--- config.mk ---
export PLATFORM = asap7
export DESIGN_NAME = branch_ctrl
export DESIGN_NICKNAME = d
export VERILOG_FILES = /design/src/rtl/branch_ctrl.sv
export SDC_FILE = /design/constraint.sdc
export NUM_CORES = 1
export LEC_CHECK = 0
export BUFFER_PORTS_ARGS = -buffer_cell BUFx2_ASAP7_75t_R
export CAP_MARGIN = 20
export CORE_ASPECT_RATIO = 1.5
export CORE_MARGIN = 1
export CORE_UTILIZATION = 40
export CORNER = TC
export CTS_CLUSTER_SIZE = 24
export DETAILED_ROUTE_END_ITERATION = 7
export SLEW_MARGIN = 20
export SYNTH_ARGS = -nofsm -noshare
export SYNTH_HDL_FRONTEND = slang
export SYNTH_SLANG_ARGS = --single-unit
--- constraint.sdc ---
# times in ps, capacitances in fF
create_clock -name clk -period 505 [get_ports clk]
set_input_delay 50.5 -clock clk [delete_from_list [all_inputs] [get_ports clk]]
set_output_delay 50.5 -clock clk [all_outputs]
set_load 5 [all_outputs]
--- src/rtl/branch_ctrl.sv ---
// Multi-cycle branch resolution controller: evaluates one conditional
// branch at a time and computes its target. A taken, aligned branch issues
// a fetch redirect, which is followed by a one-cycle pipeline flush.
// Saturating statistics counters track branches evaluated and branches taken.
module branch_ctrl #(
  parameter int XLEN  = 32,
  parameter int CNT_W = 16
) (
  input  logic             clk,
  input  logic             rst_n,
  input  logic             br_valid,
  output logic             br_ready,
  input  logic [XLEN-1:0]  br_pc,
  input  logic [XLEN-1:0]  br_rs1_data,
  input  logic [XLEN-1:0]  br_rs2_data,
  input  logic [11:0]      br_imm,
  input  logic [2:0]       br_control,
  output logic             redirect_valid,
  output logic [XLEN-1:0]  redirect_pc,
  input  logic             redirect_ready,
  output logic             flush,
  output logic             misalign_err,
  output logic             busy,
  input  logic             cnt_clr,
  output logic [CNT_W-1:0] branch_cnt,
  output logic [CNT_W-1:0] taken_cnt
);

  // Condition codes follow the RISC-V funct3 encoding of the branch decoder
  localparam logic [2:0] BR_BEQ  = 3'b000;
  localparam logic [2:0] BR_BNE  = 3'b001;
  localparam logic [2:0] BR_BLT  = 3'b100;
  localparam logic [2:0] BR_BGE  = 3'b101;
  localparam logic [2:0] BR_BLTU = 3'b110;
  localparam logic [2:0] BR_BGEU = 3'b111;

  typedef enum logic [1:0] {IDLE, EVAL, REDIRECT, FLUSH} state_t;

  state_t            state;
  logic [XLEN-1:0]   pc_q;
  logic [XLEN-1:0]   rs1_q;
  logic [XLEN-1:0]   rs2_q;
  logic [11:0]       imm_q;
  logic [2:0]        ctl_q;

  logic              taken;
  logic [XLEN-1:0]   target;
  logic [CNT_W-1:0]  cnt_max;

  assign br_ready = (state == IDLE);
  assign busy     = (state != IDLE);
  assign cnt_max  = '1;

  // Condition evaluation and target computation from the captured branch
  always_comb begin
    taken  = (rs1_q == rs2_q);
    target = pc_q + {{(XLEN-13){imm_q[11]}}, imm_q, 1'b0};
    case (ctl_q)
      BR_BEQ:  taken = (rs1_q == rs2_q);
      BR_BNE:  taken = (rs1_q != rs2_q);
      BR_BLT:  taken = ($signed(rs1_q) <  $signed(rs2_q));
      BR_BGE:  taken = ($signed(rs1_q) >= $signed(rs2_q));
      BR_BLTU: taken = (rs1_q <  rs2_q);
      BR_BGEU: taken = (rs1_q >= rs2_q);
      default: taken = (rs1_q == rs2_q);
    endcase
  end

  // Control FSM with registered redirect, flush and misalignment outputs
  always_ff @(posedge clk) begin
    if (!rst_n) begin
      state          <= IDLE;
      pc_q           <= '0;
      rs1_q          <= '0;
      rs2_q          <= '0;
      imm_q          <= '0;
      ctl_q          <= '0;
      redirect_valid <= 1'b0;
      redirect_pc    <= '0;
      flush          <= 1'b0;
      misalign_err   <= 1'b0;
    end else begin
      flush        <= 1'b0;
      misalign_err <= 1'b0;
      case (state)
        IDLE: begin
          if (br_valid) begin
            pc_q  <= br_pc;
            rs1_q <= br_rs1_data;
            rs2_q <= br_rs2_data;
            imm_q <= br_imm;
            ctl_q <= br_control;
            state <= EVAL;
          end
        end
        EVAL: begin
          if (!taken) begin
            state <= IDLE;
          end else if (target[1:0] != 2'b00) begin
            misalign_err <= 1'b1;
            state        <= IDLE;
          end else begin
            redirect_valid <= 1'b1;
            redirect_pc    <= target;
            state          <= REDIRECT;
          end
        end
        REDIRECT: begin
          if (redirect_ready) begin
            redirect_valid <= 1'b0;
            flush          <= 1'b1;
            state          <= FLUSH;
          end
        end
        FLUSH: begin
          state <= IDLE;
        end
        default: state <= IDLE;
      endcase
    end
  end

  // Saturating statistics counters; clear wins over a same-cycle increment
  always_ff @(posedge clk) begin
    if (!rst_n || cnt_clr) begin
      branch_cnt <= '0;
      taken_cnt  <= '0;
    end else if (state == EVAL) begin
      if (branch_cnt != cnt_max) branch_cnt <= branch_cnt + CNT_W'(1);
      if (taken && (taken_cnt != cnt_max)) taken_cnt <= taken_cnt + CNT_W'(1);
    end
  end

endmodule
* Yosys cells after proc, flatten, opt, wreduce, memory -nomap -nowiden
Index checks and enable logic that the tools add are counted.
Operators by class: add/sub/neg operators 3, multiply operators 0, divide/modulo/power cells 0, magnitude comparators 4, equality and inequality tests 16, shift-type cells 0, muxes and demuxes 12, bitwise gates (word level) 1, reductions and logical operators 15
Operator list (number):
- >= comparator 32 bit | 2
- less-than comparator 32 bit | 2
- adder 16 x 1 -> 16 bit (second input constant) | 2
- adder 32 bit | 1
- equality test 32 bit | 1
- != test 16 bit (second input constant) | 2
- != test 32 bit | 1
- equality test 3 bit (second input constant) | 4
- AND reduction 2 bit | 5
- 2-to-1 mux 2 bit | 4
- != test 2 bit (second input constant) | 4
- one-hot mux 2 bit (4 select lines) | 1
- AND reduction 3 bit | 2
- nonzero test 2 bit | 3
- 2-to-1 mux 1 bit | 5
- one-hot mux 1 bit (5 select lines) | 1
- equality test 2 bit (second input constant) | 2
- AND reduction 4 bit | 1
- equality test 3 x 1 -> 1 bit (second input constant) | 1
- equality test 2 x 1 -> 1 bit (second input constant) | 1
- logical NOT 2 bit | 1
- one-hot mux 1 bit (2 select lines) | 1
- logical AND 1 bit | 1
- logical NOT 1 bit | 1
- 2 further kinds | 2
Word-level totals: register bits 180, latch bits 0, memory bits (writable) 0, memory bits (read-only) 0, input port bits 116, output and inout port bits 69, memories kept 0

* Logic depth before layout (Yosys ltp)
Gate-level depths: netlist (run 1).
depth after elaboration 5, gate-level depth with buffers 12, gate-level depth less buffers 12

* Worst setup path after synthesis (run 1)
No wires, ideal clock.
path type reg2reg, start point register imm_q[0], end point register redirect_pc[23], library setup time 6.8 ps, data arrival time 433.8 ps, slack 64.4 ps, cell stages (with the launch flop) 13, clock period less this slack 440.6 ps, path through DFFHQNx1 NOR2x1 FAx1 MAJx2 MAJx2 OA211x2 OR2x2 OA21x2 OR5x1 NAND2x1 XNOR2x2 OR3x1 OA211x2
Between the ends: word-level cells in the longest chain between the ends 4
Ends and longest elaborated chain:
- start: declaration | line 43 | logic [11:0] imm_q;
- start signal: assignment | line 91 | imm_q <= br_imm;
- adder 32 bit * | line 57 | target = pc_q + {{(XLEN-13){imm_q[11]}}, imm_q, 1'b0};
- nonzero test 2 bit | line 99 | end else if (target[1:0] != 2'b00) begin
- inverter 1 bit (no source line)
- AND reduction 3 bit (no source line)
- end signal: assignment | line 104 | redirect_pc <= target;
- end: declaration | line 19 | output logic [XLEN-1:0] redirect_pc,
Every way passes the cells marked *; elsewhere a longest branch is shown, timed or not. A chain may end at the register's enable or synchronous reset.

* Worst setup path after layout (run 1)
start point register rs2_q[31], end point register redirect_pc[2]
Between the ends: word-level cells in the longest chain between the ends 3, elaborated cells on any way between the ends 8
Ends and longest elaborated chain:
- start: declaration | line 42 | logic [XLEN-1:0] rs2_q;
- start signal: assignment | line 90 | rs2_q <= br_rs2_data;
- less-than comparator 32 bit, or another cell as far along | line 61 | BR_BLT: taken = ($signed(rs1_q) < $signed(rs2_q));
- one-hot mux 1 bit (5 select lines) * | line 58 | case (ctl_q)
- AND reduction 3 bit (no source line) *
Marks and branches as above.

==> impl_results.rst, run 1 <==
.. list-table::
   :header-rows: 1

   * - Metric
     - Value
   * - Run status
     - completed
   * - Critical Path AT
     - 551 ps
   * - Setup slack after placement
     - 29.2 ps
   * - Total of flip-flops plus latches after synthesis
     - 180
   * - Layout cell share with drive strength beyond 1
     - 48.9%
   * - Clock transition time at the flip-flop clock pins of the worst setup and hold paths
     - ~14 ps
   * - Total global-route track usage
     - under 10%
   * - Mean post-synth cell area
     - 0.130 µm²
   * - Via Count
     - 10816
   * - Sequential cell area fraction in the yosys report
     - a little over a third
   * - Number of antenna-violating nets in the routed design
     - 0
   * - Estimated wirelength of the detail-placed design
     - 2.36 mm
   * - Final period util
     - between 90% and 100%
   * - Post-Route Setup TNS
     - 0 ps
   * - Root buffer selected by CTS
     - BUFx8
   * - Part of the total power dissipated in sequential elements
     - 40.3%
   * - I/O pin total
     - roughly 190
   * - Setup Viol. Count Final
     - 0
   * - Yosys warnings
     - 1
   * - Relative slew slack
     - 39.5%
   * - Post-synthesis cell type count
     - 45
   * - Pin count of the biggest net entering global routing
     - around 100
   * - Initial core utilization
     - 40.4%
   * - Post-CTS setup-driven buffer insertion count
     - 0
   * - Critical path required time
     - 575 ps
   * - Top flip-flop cell by instance count after synthesis
     - DFFHQNx1
   * - Wirelength, routed
     - 3.24 mm
   * - Final hold violations
     - 0
   * - Standard-cell rows
     - 86
   * - Residual DRC
     - 0
   * - Fin worst setup slack
     - approximately 24 ps
   * - Die Area
     - around 440 µm²
   * - Transition time at the pin with the least slew margin
     - 194 ps
   * - Sw frac
     - 28.2%
   * - Quantity of I/O buffers inserted on ports
     - 184
   * - Total overflow reported by the global router
     - 0
   * - Worst setup path class
     - register to register
   * - Summed instance area of the synthesized netlist
     - 145 µm²
   * - Power per Cell Area
     - 7010 nW/µm²
   * - Async set-reset flop share out of synthesis
     - 0%
   * - First-pass GRT wire length
     - 5.01 mm
   * - Clock network fraction of total power
     - 37.6%
   * - Max-cap viol count
     - 0
   * - Detailed-router iteration count before antenna repair
     - 4
   * - Post-route non-filler standard cell count
     - 1544
   * - Max clock buf depth
     - 2
   * - Worst-path maximum fanout
     - 11
   * - Clock buffer count from CTS
     - 17
   * - Maximum frequency from static timing analysis
     - about 2100 MHz
   * - Weighted congestion reported at the end of routability-driven placement
     - 0.585
   * - Net total in the final layout
     - 1476
   * - Routed length on M2
     - 1.24 mm
   * - Antenna cells
     - 0
   * - CTS tree
     - built
   * - Syn-to-layout area delta
     - 19.9%
   * - Skew-Pair Late Insertion Delay
     - 82 ps
   * - Worst hold path type
     - primary input to register
   * - Worst Clk Skew
     - 8.08 ps
   * - Via count of the first global-routing pass
     - 10188
   * - Starting DRC count in detailed routing
     - between 200 and 300
   * - Cell count after synthesis
     - between 1000 and 1500
   * - Core ar.
     - roughly 360 µm²
   * - Net switching component of the power
     - around 0.34 mW
   * - M4 wire len
     - 221 µm
   * - Overall power of the completed layout
     - 1.22 mW
   * - Time the worst path needs with I/O delays and setup
     - 481 ps
   * - Crit path launch type
     - register
   * - Worst IR drop on VDD
     - 3.58 mV
   * - Internal
     - between 0.8 and 0.9 mW
   * - Count of cells resized by post-cts repair
     - 0
   * - Routed wirelength normalized by instance count
     - 2.10 µm
   * - RSZ-0062 raised after global routing
     - no
   * - Routed vias/inst
     - 7.01
   * - Leakage power summed over all cells
     - 155 nW
   * - CTS sink cnt
     - 180
   * - Syn_nets
     - 1238
   * - Cell count after placement
     - 1409
   * - Critical Path Sink Type
     - register
   * - M3 wire length
     - 1.69 mm
   * - Final count of pins violating max slew
     - 0
   * - DIE WIDTH
     - roughly 18 µm
   * - Share of power burned in combinational logic
     - 22.1%
   * - Number of H-tree levels
     - 4
   * - Vertical die dimension
     - 25.3 µm
[cell usage after synthesis, drive strengths merged, types with 8 or more instances]
cell type / instances / share of area, %
AND4: 21 / 1.5
AO22: 9 / 0.81
OR4: 13 / 0.91
MAJ: 10 / 0.90
OR5: 10 / 0.80
OR2: 24 / 1.4
XNOR2: 62 / 6.9
NOR2: 14 / 0.84
DFFHQN: 180 / 36
INV: 131 / 3.9
AOI21: 10 / 0.80
OAI21: 21 / 1.7
OA211: 147 / 12
AO21: 81 / 4.9
AND2: 24 / 1.4
BUF: 82 / 4.4
AND3: 38 / 2.4
OA21: 35 / 2.5
XOR2: 19 / 2.1
AO32: 8 / 0.64
OR3: 42 / 2.5
NAND2: 97 / 5.9
[cells by family after synthesis]
kind of cell / share of synthesized area, %
flip-flops: 36.1
adder cells (fa/ha/maj): 1.04
AO/OA/AOI/OAI: 26.9
AND/OR/NAND/NOR: 18.6
XOR/XNOR: 8.96
buffers and inverters: 8.30
[per-stage QoR]
stage,utilization (%),instance area [µm²],hold slack [ps]
after floorplan,-,145,52.4
after global placement,44.1,159,58.8
after detailed placement,44.1,159,59.3
after global routing,48.4,174,0.268
final,48.4,174,3.65
after CTS,47.7,172,0.00216
[worst max-delay path: stages (launching register included)]
cell and delay, ps:
DFFHQNx1 67, XNOR2x1 32, AND4x1 38, AND4x2 46
AND4x2 46, OA21x2 27, OA31x2 30, AO221x1 31
OA31x2 45, BUFx3 38, NAND2x2 23, OA211x2 45
[registers in the layout (all words and copies together), names as in the netlist, 2 cells and up]
| name | count |
|---|---|
| ctl_q | 3 |
| taken_cnt | 16 |
| rs1_q | 32 |
| branch_cnt | 16 |
| rs2_q | 32 |
| imm_q | 12 |
| pc_q | 32 |
| state | 2 |
| redirect_pc | 32 |
[layout by cell type, fill, tap and decap left out, types with 7 or more instances in the layout]
cell / synthesis / routed
AO21x1: 81 / 81
OR5x1: 10 / 10
AND5x1: 7 / 7
DFFHQNx1: 180 / 180
NOR2x1: 14 / 14
OA211x2: 147 / 147
OR3x1: 42 / 42
OAI21x1: 21 / 21
AND2x2: 24 / 24
AND3x1: 36 / 36
OR4x1: 13 / 13
BUFx16f: 0 / 16
AOI21x1: 10 / 10
MAJx2: 10 / 10
AND4x1: 19 / 19
INVx1: 131 / 131
XOR2x2: 19 / 19
AO22x1: 9 / 9
XNOR2x2: 60 / 60
BUFx2: 74 / 288
OR2x2: 24 / 24
AO32x1: 8 / 8
BUFx3: 3 / 12
OA21x2: 35 / 35
NAND2x1: 96 / 96
[what timing repair did]
action | 4_1_cts | 5_1_grt
setup endpoints to repair | 0 | 0
hold buffers | 70 | 33
endpoints found under the hold margin | 71 | 33
[area by class of cell]
class,instances,area (µm²)
Clock buffer,23,6.18
Clock inverter,9,1.65
Fill cell,1864,186
Inverter,131,5.73
Multi-Input combinational cell,728,80.7
Sequential cell,180,52.5
Tap cell,172,5.02
Timing Repair Buffer,301,22.4
[power groups by stage]
| stage | logic [mW] | clock network (mW) | registers [mW] |
|---|---|---|---|
| 3_3_place_gp | 0.256 | 0 | 0.504 |
| 6_report | 0.270 | 0.459 | 0.492 |
| 2_1_floorplan | 0.230 | 0 | 0.493 |
| 3_5_place_dp | 0.257 | 0 | 0.504 |
| 4_1_cts | 0.267 | 0.465 | 0.492 |
| 5_1_grt | 0.283 | 0.478 | 0.493 |
[layer usage]
metal  vias to the layer above  track usage (%)  part of all wire, %
M5                           0             2.29                  2.7
M2                        5888             18.3                   38
M6                           0                0                    0
M4                          98             2.92                  6.8
M3                         418             18.8                   52
M7                           -                0                    0
M1                        4412                -                    -
[worst paths after layout]
check / start / to / slack [ps] / cells past startpoint
worst max-delay path: rs2_q[31] / redirect_pc[2] / 24 / 11
worst min-delay path: br_rs2_data[22] / rs2_q[22] / 4 / 2
worst min register to register: redirect_pc[12] / redirect_pc[12] / 59 / 1
worst max register to register: rs2_q[31] / redirect_pc[2] / 24 / 11
Power figures use the tool's default switching activity.
==> run 2, diff against run 1 <==
CORE_MARGIN = 1.2   (was 1)
RECOVER_POWER = 100   (was default)
==> run 2 against run 1 <==
Compared with the run above: global-route usage about the same; power increased by 0.61%; utilization increased by 0.37 points; clock power increased by 1%; worst setup slack improved by 2.4 ps; clock-buffer cell count decreased by 1; largest power group unchanged.
==> impl_results.rst, run 2 (same netlist as run 1, synthesis figures left out) <==
.. list-table::
   :header-rows: 1

   * - Metric
     - Value
   * - Run status
     - completed
   * - Critical Path Sink Type
     - register
   * - M4 wire len
     - 258 µm (+17%)
   * - Worst setup path class
     - register to register
   * - Vertical die dimension
     - 25.7 µm (+1.6%)
   * - Maximum frequency from static timing analysis
     - 2090 MHz (+0.50%)
   * - RSZ-0062 raised after global routing
     - no
   * - Max-cap viol count
     - 0 (unchanged)
   * - Antenna cells
     - 0 (unchanged)
   * - CTS tree
     - built
   * - DIE WIDTH
     - 18.0 µm (+2.3%)
   * - Setup Viol. Count Final
     - 0 (unchanged)
   * - Max clock buf depth
     - 2 (unchanged)
   * - Quantity of I/O buffers inserted on ports
     - 184 (unchanged)
   * - Internal
     - 0.883 mW (+0.77%)
   * - Net switching component of the power
     - 0.345 mW (+0.20%)
   * - Leakage power summed over all cells
     - 154 nW (-0.34%)
   * - Crit path launch type
     - register
   * - Worst-path maximum fanout
     - 12 (+1)
   * - CTS sink cnt
     - 180 (unchanged)
   * - Critical Path AT
     - 548 ps (-3 ps)
   * - Leading cell types in the layout, fill and taps excluded
     - 287 x BUFx2, 180 x DFFHQNx1, 147 x OA211x2, 131 x INVx1, 96 x NAND2x1
   * - Die Area
     - 462 µm² (+3.9%)
   * - I/O pin total
     - 185 (unchanged)
   * - Relative slew slack
     - 8.81% (-31 points)
   * - Power per Cell Area
     - 7080 nW/µm² (+1.0%)
   * - Net total in the final layout
     - 1470 (-0.41%)
   * - Worst IR drop on VDD
     - 2.94 mV (-18%)
   * - Sw frac
     - 28.1% (-0.11 points)
   * - Final instance area
     - 173 µm² (-0.41%)
   * - Residual DRC
     - 0 (unchanged)
   * - Routed wirelength normalized by instance count
     - 2.19 µm (+4.7%)
   * - Final period util
     - 94.8% (-0.47 points)
   * - Skew-Pair Late Insertion Delay
     - 81 ps (about the same)
   * - Initial core utilization
     - 40.8% (+0.47 points)
   * - Clock network fraction of total power
     - 37.9% (+0.3 points)
   * - Standard-cell rows
     - 85 (-1.2%)
   * - Starting DRC count in detailed routing
     - 266 (-3.3%)
   * - Critical path required time
     - 574 ps (about the same)
   * - Post-CTS setup-driven buffer insertion count
     - 0 (unchanged)
   * - Post-placement cell area
     - 159 µm² (about the same)
   * - Clock buffer count from CTS
     - 17 (unchanged)
   * - Number of H-tree levels
     - 4 (unchanged)
   * - Crit path largest cell delay
     - 67 ps (about the same)
   * - First-pass GRT wire length
     - 5.24 mm (+4.5%)
   * - Transition time at the pin with the least slew margin
     - 292 ps (+98.2 ps)
   * - Clock transition time at the flip-flop clock pins of the worst setup and hold paths
     - 14 ps (about the same)
   * - Crit path cell chain
     - XNOR2x1, AND4x1, AND4x2, AND4x1, OA21x2, OA31x2, AO221x1, OA31x2, BUFx6f, NAND2x2, OA211x2
   * - Via count of the first global-routing pass
     - 10249 (+0.60%)
   * - Time the worst path needs with I/O delays and setup
     - 479 ps (-2.39 ps)
   * - Total global-route track usage
     - 8.72% (-0.025 points)
   * - Pin count of the biggest net entering global routing
     - 87 (-16%)
   * - Wirelength, routed
     - 3.37 mm (+4.1%)
   * - Root buffer selected by CTS
     - BUFx8
   * - Share of power burned in combinational logic
     - 22.0% (about the same)
   * - Detailed-router iteration count before antenna repair
     - 4 (unchanged)
   * - Most common library cell in the layout ignoring fill and taps
     - BUFx2
   * - Estimated wirelength of the detail-placed design
     - 2.49 mm (+5.2%)
   * - Critical path's slowest cell
     - DFFHQNx1
   * - M3 wire length
     - 1.67 mm (-1.2%)
   * - Via Count
     - 10949 (+1.2%)
   * - Total overflow reported by the global router
     - 0 (unchanged)
   * - Post-Route Setup TNS
     - 0 ps (unchanged)
   * - Routed length on M2
     - 1.35 mm (+8.6%)
   * - Count of cells resized by post-cts repair
     - 0 (unchanged)
   * - Filler cell count
     - 1903 (+2.1%)
   * - Worst Clk Skew
     - 7.33 ps (-0.755 ps)
   * - Final hold violations
     - 0 (unchanged)
   * - Worst hold path type
     - primary input to register
   * - Weighted congestion reported at the end of routability-driven placement
     - 0.565 (-3.3%)
   * - Core ar.
     - 356 µm² (-1.2%)
   * - Syn-to-layout area delta
     - 19.4%
   * - Part of the total power dissipated in sequential elements
     - 40.1% (-0.2 points)
   * - Routed vias/inst
     - 7.13 (+1.8%)
   * - Layout cell share with drive strength beyond 1
     - 48.5% (-0.37 points)
   * - Final count of pins violating max slew
     - 0 (unchanged)
   * - Number of antenna-violating nets in the routed design
     - 0 (unchanged)
==> run 2: cell count changes in the layout (fill, tap and decap cells not counted) <==
cell | before | now
BUFx2 | 288 | 287
AND3x2 | 1 | 0
AND3x1 | 36 | 37
BUFx24 | 0 | 1
INVx3 | 1 | 3
AND4x1 | 19 | 20
BUFx3 | 12 | 4
BUFx4f | 1 | 3
BUFx10 | 4 | 1
BUFx6f | 2 | 4
CKINVDCx6p67 | 2 | 1
AND4x2 | 2 | 1
==> run 2: power by group through the flow <==
stage | Sequential, mW | Combinational [mW] | Clock, mW
final | 0.492 | 0.270 | 0.465
after global routing | 0.494 | 0.283 | 0.484
after CTS | 0.492 | 0.270 | 0.472
after detailed placement | 0.504 | 0.257 | 0
after global placement | 0.504 | 0.257 | 0
after floorplan | 0.493 | 0.230 | 0
==> run 2: timing repair <==
item                                    in CTS  in global routing
endpoints found under the setup margin       0                  0
hold endpoints to repair                    90                  9
hold buffers                                89                  9
==> run 2: cell type report <==
cell class                 instances  area, µm²  share of cell area [%]
multi-input combinational        728       80.7                    46.5
inverter                         131       5.73                    3.30
tap                              170       4.96                    2.86
clock inverter                    10       1.44                   0.832
sequential                       180       52.5                    30.3
timing repair buffer             295       21.9                    12.6
clock buffer                      22       6.30                    3.63
==> run 2: final timing paths <==
| kind | depth (start not counted) | to | startpoint | slack, ps |
|---|---|---|---|---|
| setup / recovery | 11 | redirect_pc[2] | rs2_q[31] | 26 |
| hold / removal | 2 | ctl_q[2] | br_control[2] | 4 |
| setup reg to reg | 11 | redirect_pc[2] | rs2_q[31] | 26 |
| hold reg to reg | 1 | taken_cnt[15] | taken_cnt[15] | 59 |
==> run 2: worst max-delay path: cells and delay by family, from the launching register on <==
family / cells / cell delay [ps]
buf+inv: 1 / 32
simple gates: 4 / 151
compound gates: 5 / 182
flops: 1 / 67
xor+xnor: 1 / 31
==> run 2: stage by stage <==
stage / power [mW] / setup WS, ps / hold WS, ps / cells / util [%]
final: 1.23 / 26.2 / 4.36 / 1536 / 48.8
after global routing: 1.26 / 13.8 / 0.0726 / 1536 / 48.8
after CTS: 1.23 / 28.7 / 0.00532 / 1527 / 48.6
after detailed placement: 0.762 / 30.0 / 58.9 / 1406 / 44.6
after global placement: 0.761 / 35.3 / 58.9 / 1406 / 44.6
after floorplan: 0.723 / 64.4 / 52.4 / 1121 / -
==> run 2: routing by layer <==
layer / up-vias / track usage, % / share of wire, %
M7: - / 0 / 0
M6: 0 / 0 / 0
M5: 0 / 2.55 / 2.9
M4: 95 / 3.05 / 7.7
M3: 494 / 17.8 / 49
M2: 5959 / 19.1 / 40
M1: 4401 / - / -
==> run 3, diff against run 2 <==
==> constraint.sdc (replaced) <==
# times in ps, capacitances in fF
create_clock -name clk -period 505 [get_ports clk]
set_input_delay 75.75 -clock clk [delete_from_list [all_inputs] [get_ports clk]]
set_output_delay 75.75 -clock clk [all_outputs]
set_load 5 [all_outputs]
==> run 3 against run 2 <==
Compared with the run above: wire length down 0.59%; die area is the same; clock power up 13%; largest cell class unchanged; critical path type unchanged; clock-buffer cell count grew 5.
==> impl_results.rst, run 3 (same netlist as run 1, synthesis figures left out) <==
.. list-table::
   :header-rows: 1

   * - Metric
     - Value
   * - Routed length on M2
     - 1.27 mm (-5.9%)
   * - Reg-to-reg critical path endpoint
     - redirect_pc[9]
   * - CTS sink cnt
     - 180 (unchanged)
   * - Count of cells resized by post-cts repair
     - 0 (unchanged)
   * - Routed wirelength normalized by instance count
     - 2.32 µm (+5.9%)
   * - Estimated wirelength of the detail-placed design
     - 2.51 mm (+0.88%)
   * - Routed vias/inst
     - 7.32 (+2.7%)
   * - Worst-path maximum fanout
     - 15 (+3)
   * - R2R Setup Slk
     - 26 ps (about the same)
   * - Detailed-router iteration count before antenna repair
     - 4 (unchanged)
   * - Max-cap viol count
     - 0 (unchanged)
   * - Post-CTS setup-driven buffer insertion count
     - 0 (unchanged)
   * - Fin worst setup slack
     - 26.5 ps (+0.241 ps)
   * - Clock buffer count from CTS
     - 17 (unchanged)
   * - Worst setup path class
     - register to register
   * - Relative slew slack
     - 29.1% (+20 points)
   * - Hold bufs inserted after CTS
     - 0 (-100%)
   * - Post-Route Setup TNS
     - 0 ps (unchanged)
   * - DIE WIDTH
     - 18.0 µm (unchanged)
   * - Worst IR drop on VDD
     - 3.12 mV (+6.3%)
   * - Number of cells on the worst hold path
     - 2 (unchanged)
   * - Root buffer selected by CTS
     - BUFx8
   * - Quantity of I/O buffers inserted on ports
     - 184 (unchanged)
   * - Syn-to-layout area delta
     - 15.1%
   * - Final count of pins violating max slew
     - 0 (unchanged)
   * - Final period util
     - 94.8% (about the same)
   * - Power per Cell Area
     - 7610 nW/µm² (+7.5%)
   * - Critical Path Sink Type
     - register
   * - Cell count after placement
     - 1411 (+0.36%)
   * - Hold Path Sink
     - redirect_valid
   * - Maximum frequency from static timing analysis
     - 2090 MHz (about the same)
   * - Initial core utilization
     - 40.8% (unchanged)
   * - Leading cell types in the layout, fill and taps excluded
     - 194 x BUFx2, 180 x DFFHQNx1, 147 x OA211x2, 131 x INVx1, 97 x NAND2x1
   * - Crit path launch type
     - register
   * - Worst hold path type
     - primary input to register
   * - Layout cell share with drive strength beyond 1
     - 44.7% (-3.9 points)
   * - Pin count of the biggest net entering global routing
     - 68 (-22%)
   * - Wirelength, routed
     - 3.35 mm (-0.59%)
   * - Antenna cells
     - 0 (unchanged)
   * - Time the worst path needs with I/O delays and setup
     - 479 ps (-0.241 ps)
   * - Core ar.
     - 356 µm² (unchanged)
   * - Final instance area
     - 167 µm² (-3.6%)
   * - First-pass GRT wire length
     - 5.18 mm (-1.1%)
   * - Standard-cell rows
     - 85 (unchanged)
   * - Skew-Pair Late Insertion Delay
     - 82 ps (about the same)
   * - Leakage power summed over all cells
     - 150 nW (-2.9%)
   * - Transition time at the pin with the least slew margin
     - 227 ps (-65.1 ps)
   * - Setup Viol. Count Final
     - 0 (unchanged)
   * - Net total in the final layout
     - 1377 (-6.3%)
   * - Number of H-tree levels
     - 4 (unchanged)
   * - Post-placement cell area
     - 159 µm² (+0.28%)
   * - Logic depth of the worst register-to-register path
     - 11 (unchanged)
   * - I/O pin total
     - 185 (unchanged)
   * - M3 wire length
     - 1.67 mm (about the same)
   * - Critical path required time
     - 569 ps (-6 ps)
   * - Via Count
     - 10558 (-3.6%)
   * - Hold Path Origin
     - redirect_ready
   * - Final hold violations
     - 0 (unchanged)
   * - Die Area
     - 462 µm² (unchanged)
   * - Vertical die dimension
     - 25.7 µm (unchanged)
   * - Clock transition time at the flip-flop clock pins of the worst setup and hold paths
     - 13 ps (about the same)
   * - Run status
     - completed
   * - Number of antenna-violating nets in the routed design
     - 0 (unchanged)
   * - Post-route non-filler standard cell count
     - 1442 (-6.1%)
   * - CTS tree
     - built
   * - M4 wire len
     - 318 µm (+23%)
   * - Total overflow reported by the global router
     - 0 (unchanged)
   * - Setup slack after placement
     - 31.4 ps (+1.36 ps)
   * - Origin of the critical flop-to-flop path
     - rs2_q[31]
   * - Critical Path AT
     - 542 ps (-6 ps)
   * - Most common library cell in the layout ignoring fill and taps
     - BUFx2
   * - Total global-route track usage
     - 8.67% (-0.054 points)
   * - RSZ-0062 raised after global routing
     - no
   * - Worst Clk Skew
     - 8.31 ps (+0.982 ps)
   * - Max clock buf depth
     - 2 (unchanged)
   * - Weighted congestion reported at the end of routability-driven placement
     - 0.564 (-0.28%)
   * - Residual DRC
     - 0 (unchanged)
   * - Starting DRC count in detailed routing
     - 215 (-19%)
   * - Via count of the first global-routing pass
     - 9870 (-3.7%)
## run 3: changes by cell type in the layout (fill, tap and decap cells not counted), moves of 3 or more
cell,previous run,this run
BUFx2,287,194
BUFx3,4,7
INVx3,3,0
BUFx6f,4,1
BUFx24,1,4
BUFx10,1,4
## run 3: how the worst max path moves through the flow
stage,from,cells past startpoint,slack (ps),endpoint
floorplan,imm_q[0],12,64,redirect_pc[23]
global placement,rs2_q[31],11,35,redirect_pc[28]
detailed placement,rs2_q[31],11,31,redirect_pc[28]
CTS,rs2_q[31],11,31,redirect_pc[28]
global route,rs2_q[31],11,11,redirect_pc[30]
finish,rs2_q[31],11,26,redirect_pc[9]
## run 3: cell type report
| type | instances | area [µm²] |
|---|---|---|
| timing repair buffer | 202 | 15.0 |
| clock inverter | 4 | 0.437 |
| tap | 170 | 4.96 |
| sequential | 180 | 52.5 |
| multi-input combinational | 728 | 80.6 |
| fill | 1864 | 188 |
| inverter | 131 | 5.73 |
| clock buffer | 27 | 7.98 |
## run 3: through the flow
step | total power, mW | util, % | hold WS, ps
final | 1.27 | 47.0 | 16.2
after global routing | 1.30 | 47.0 | 14.2
after CTS | 1.28 | 47.1 | 12.9
after detailed placement | 0.762 | 44.7 | 59.7
after global placement | 0.761 | 44.7 | 58.6
after floorplan | 0.723 | - | 56.5
## run 3: metal layers
| layer | GRT usage (%) | vias to the layer above | part of all wire (%) |
|---|---|---|---|
| M7 | 0 | - | 0 |
| M6 | 0 | 0 | 0 |
| M5 | 2.67 | 0 | 2.9 |
| M4 | 3.48 | 86 | 9.5 |
| M3 | 17.5 | 464 | 50 |
| M2 | 18.6 | 5795 | 38 |
| M1 | - | 4213 | - |
## run 3: worst max-delay path, stage by stage, from the launching register on
cell and delay, ps:
DFFHQNx1 67, XNOR2x1 31, AND4x1 37, AND4x1 49, AND4x1 49, OA21x2 29
OA31x2 30, AO221x1 31, OA31x2 36, BUFx3 36, AND4x1 38, OA21x2 22
## run 3: power by group
group | switching [mW] | internal [mW]
clock | 0.182 | 0.342
combinational | 0.117 | 0.139
sequential | 0.0335 | 0.459
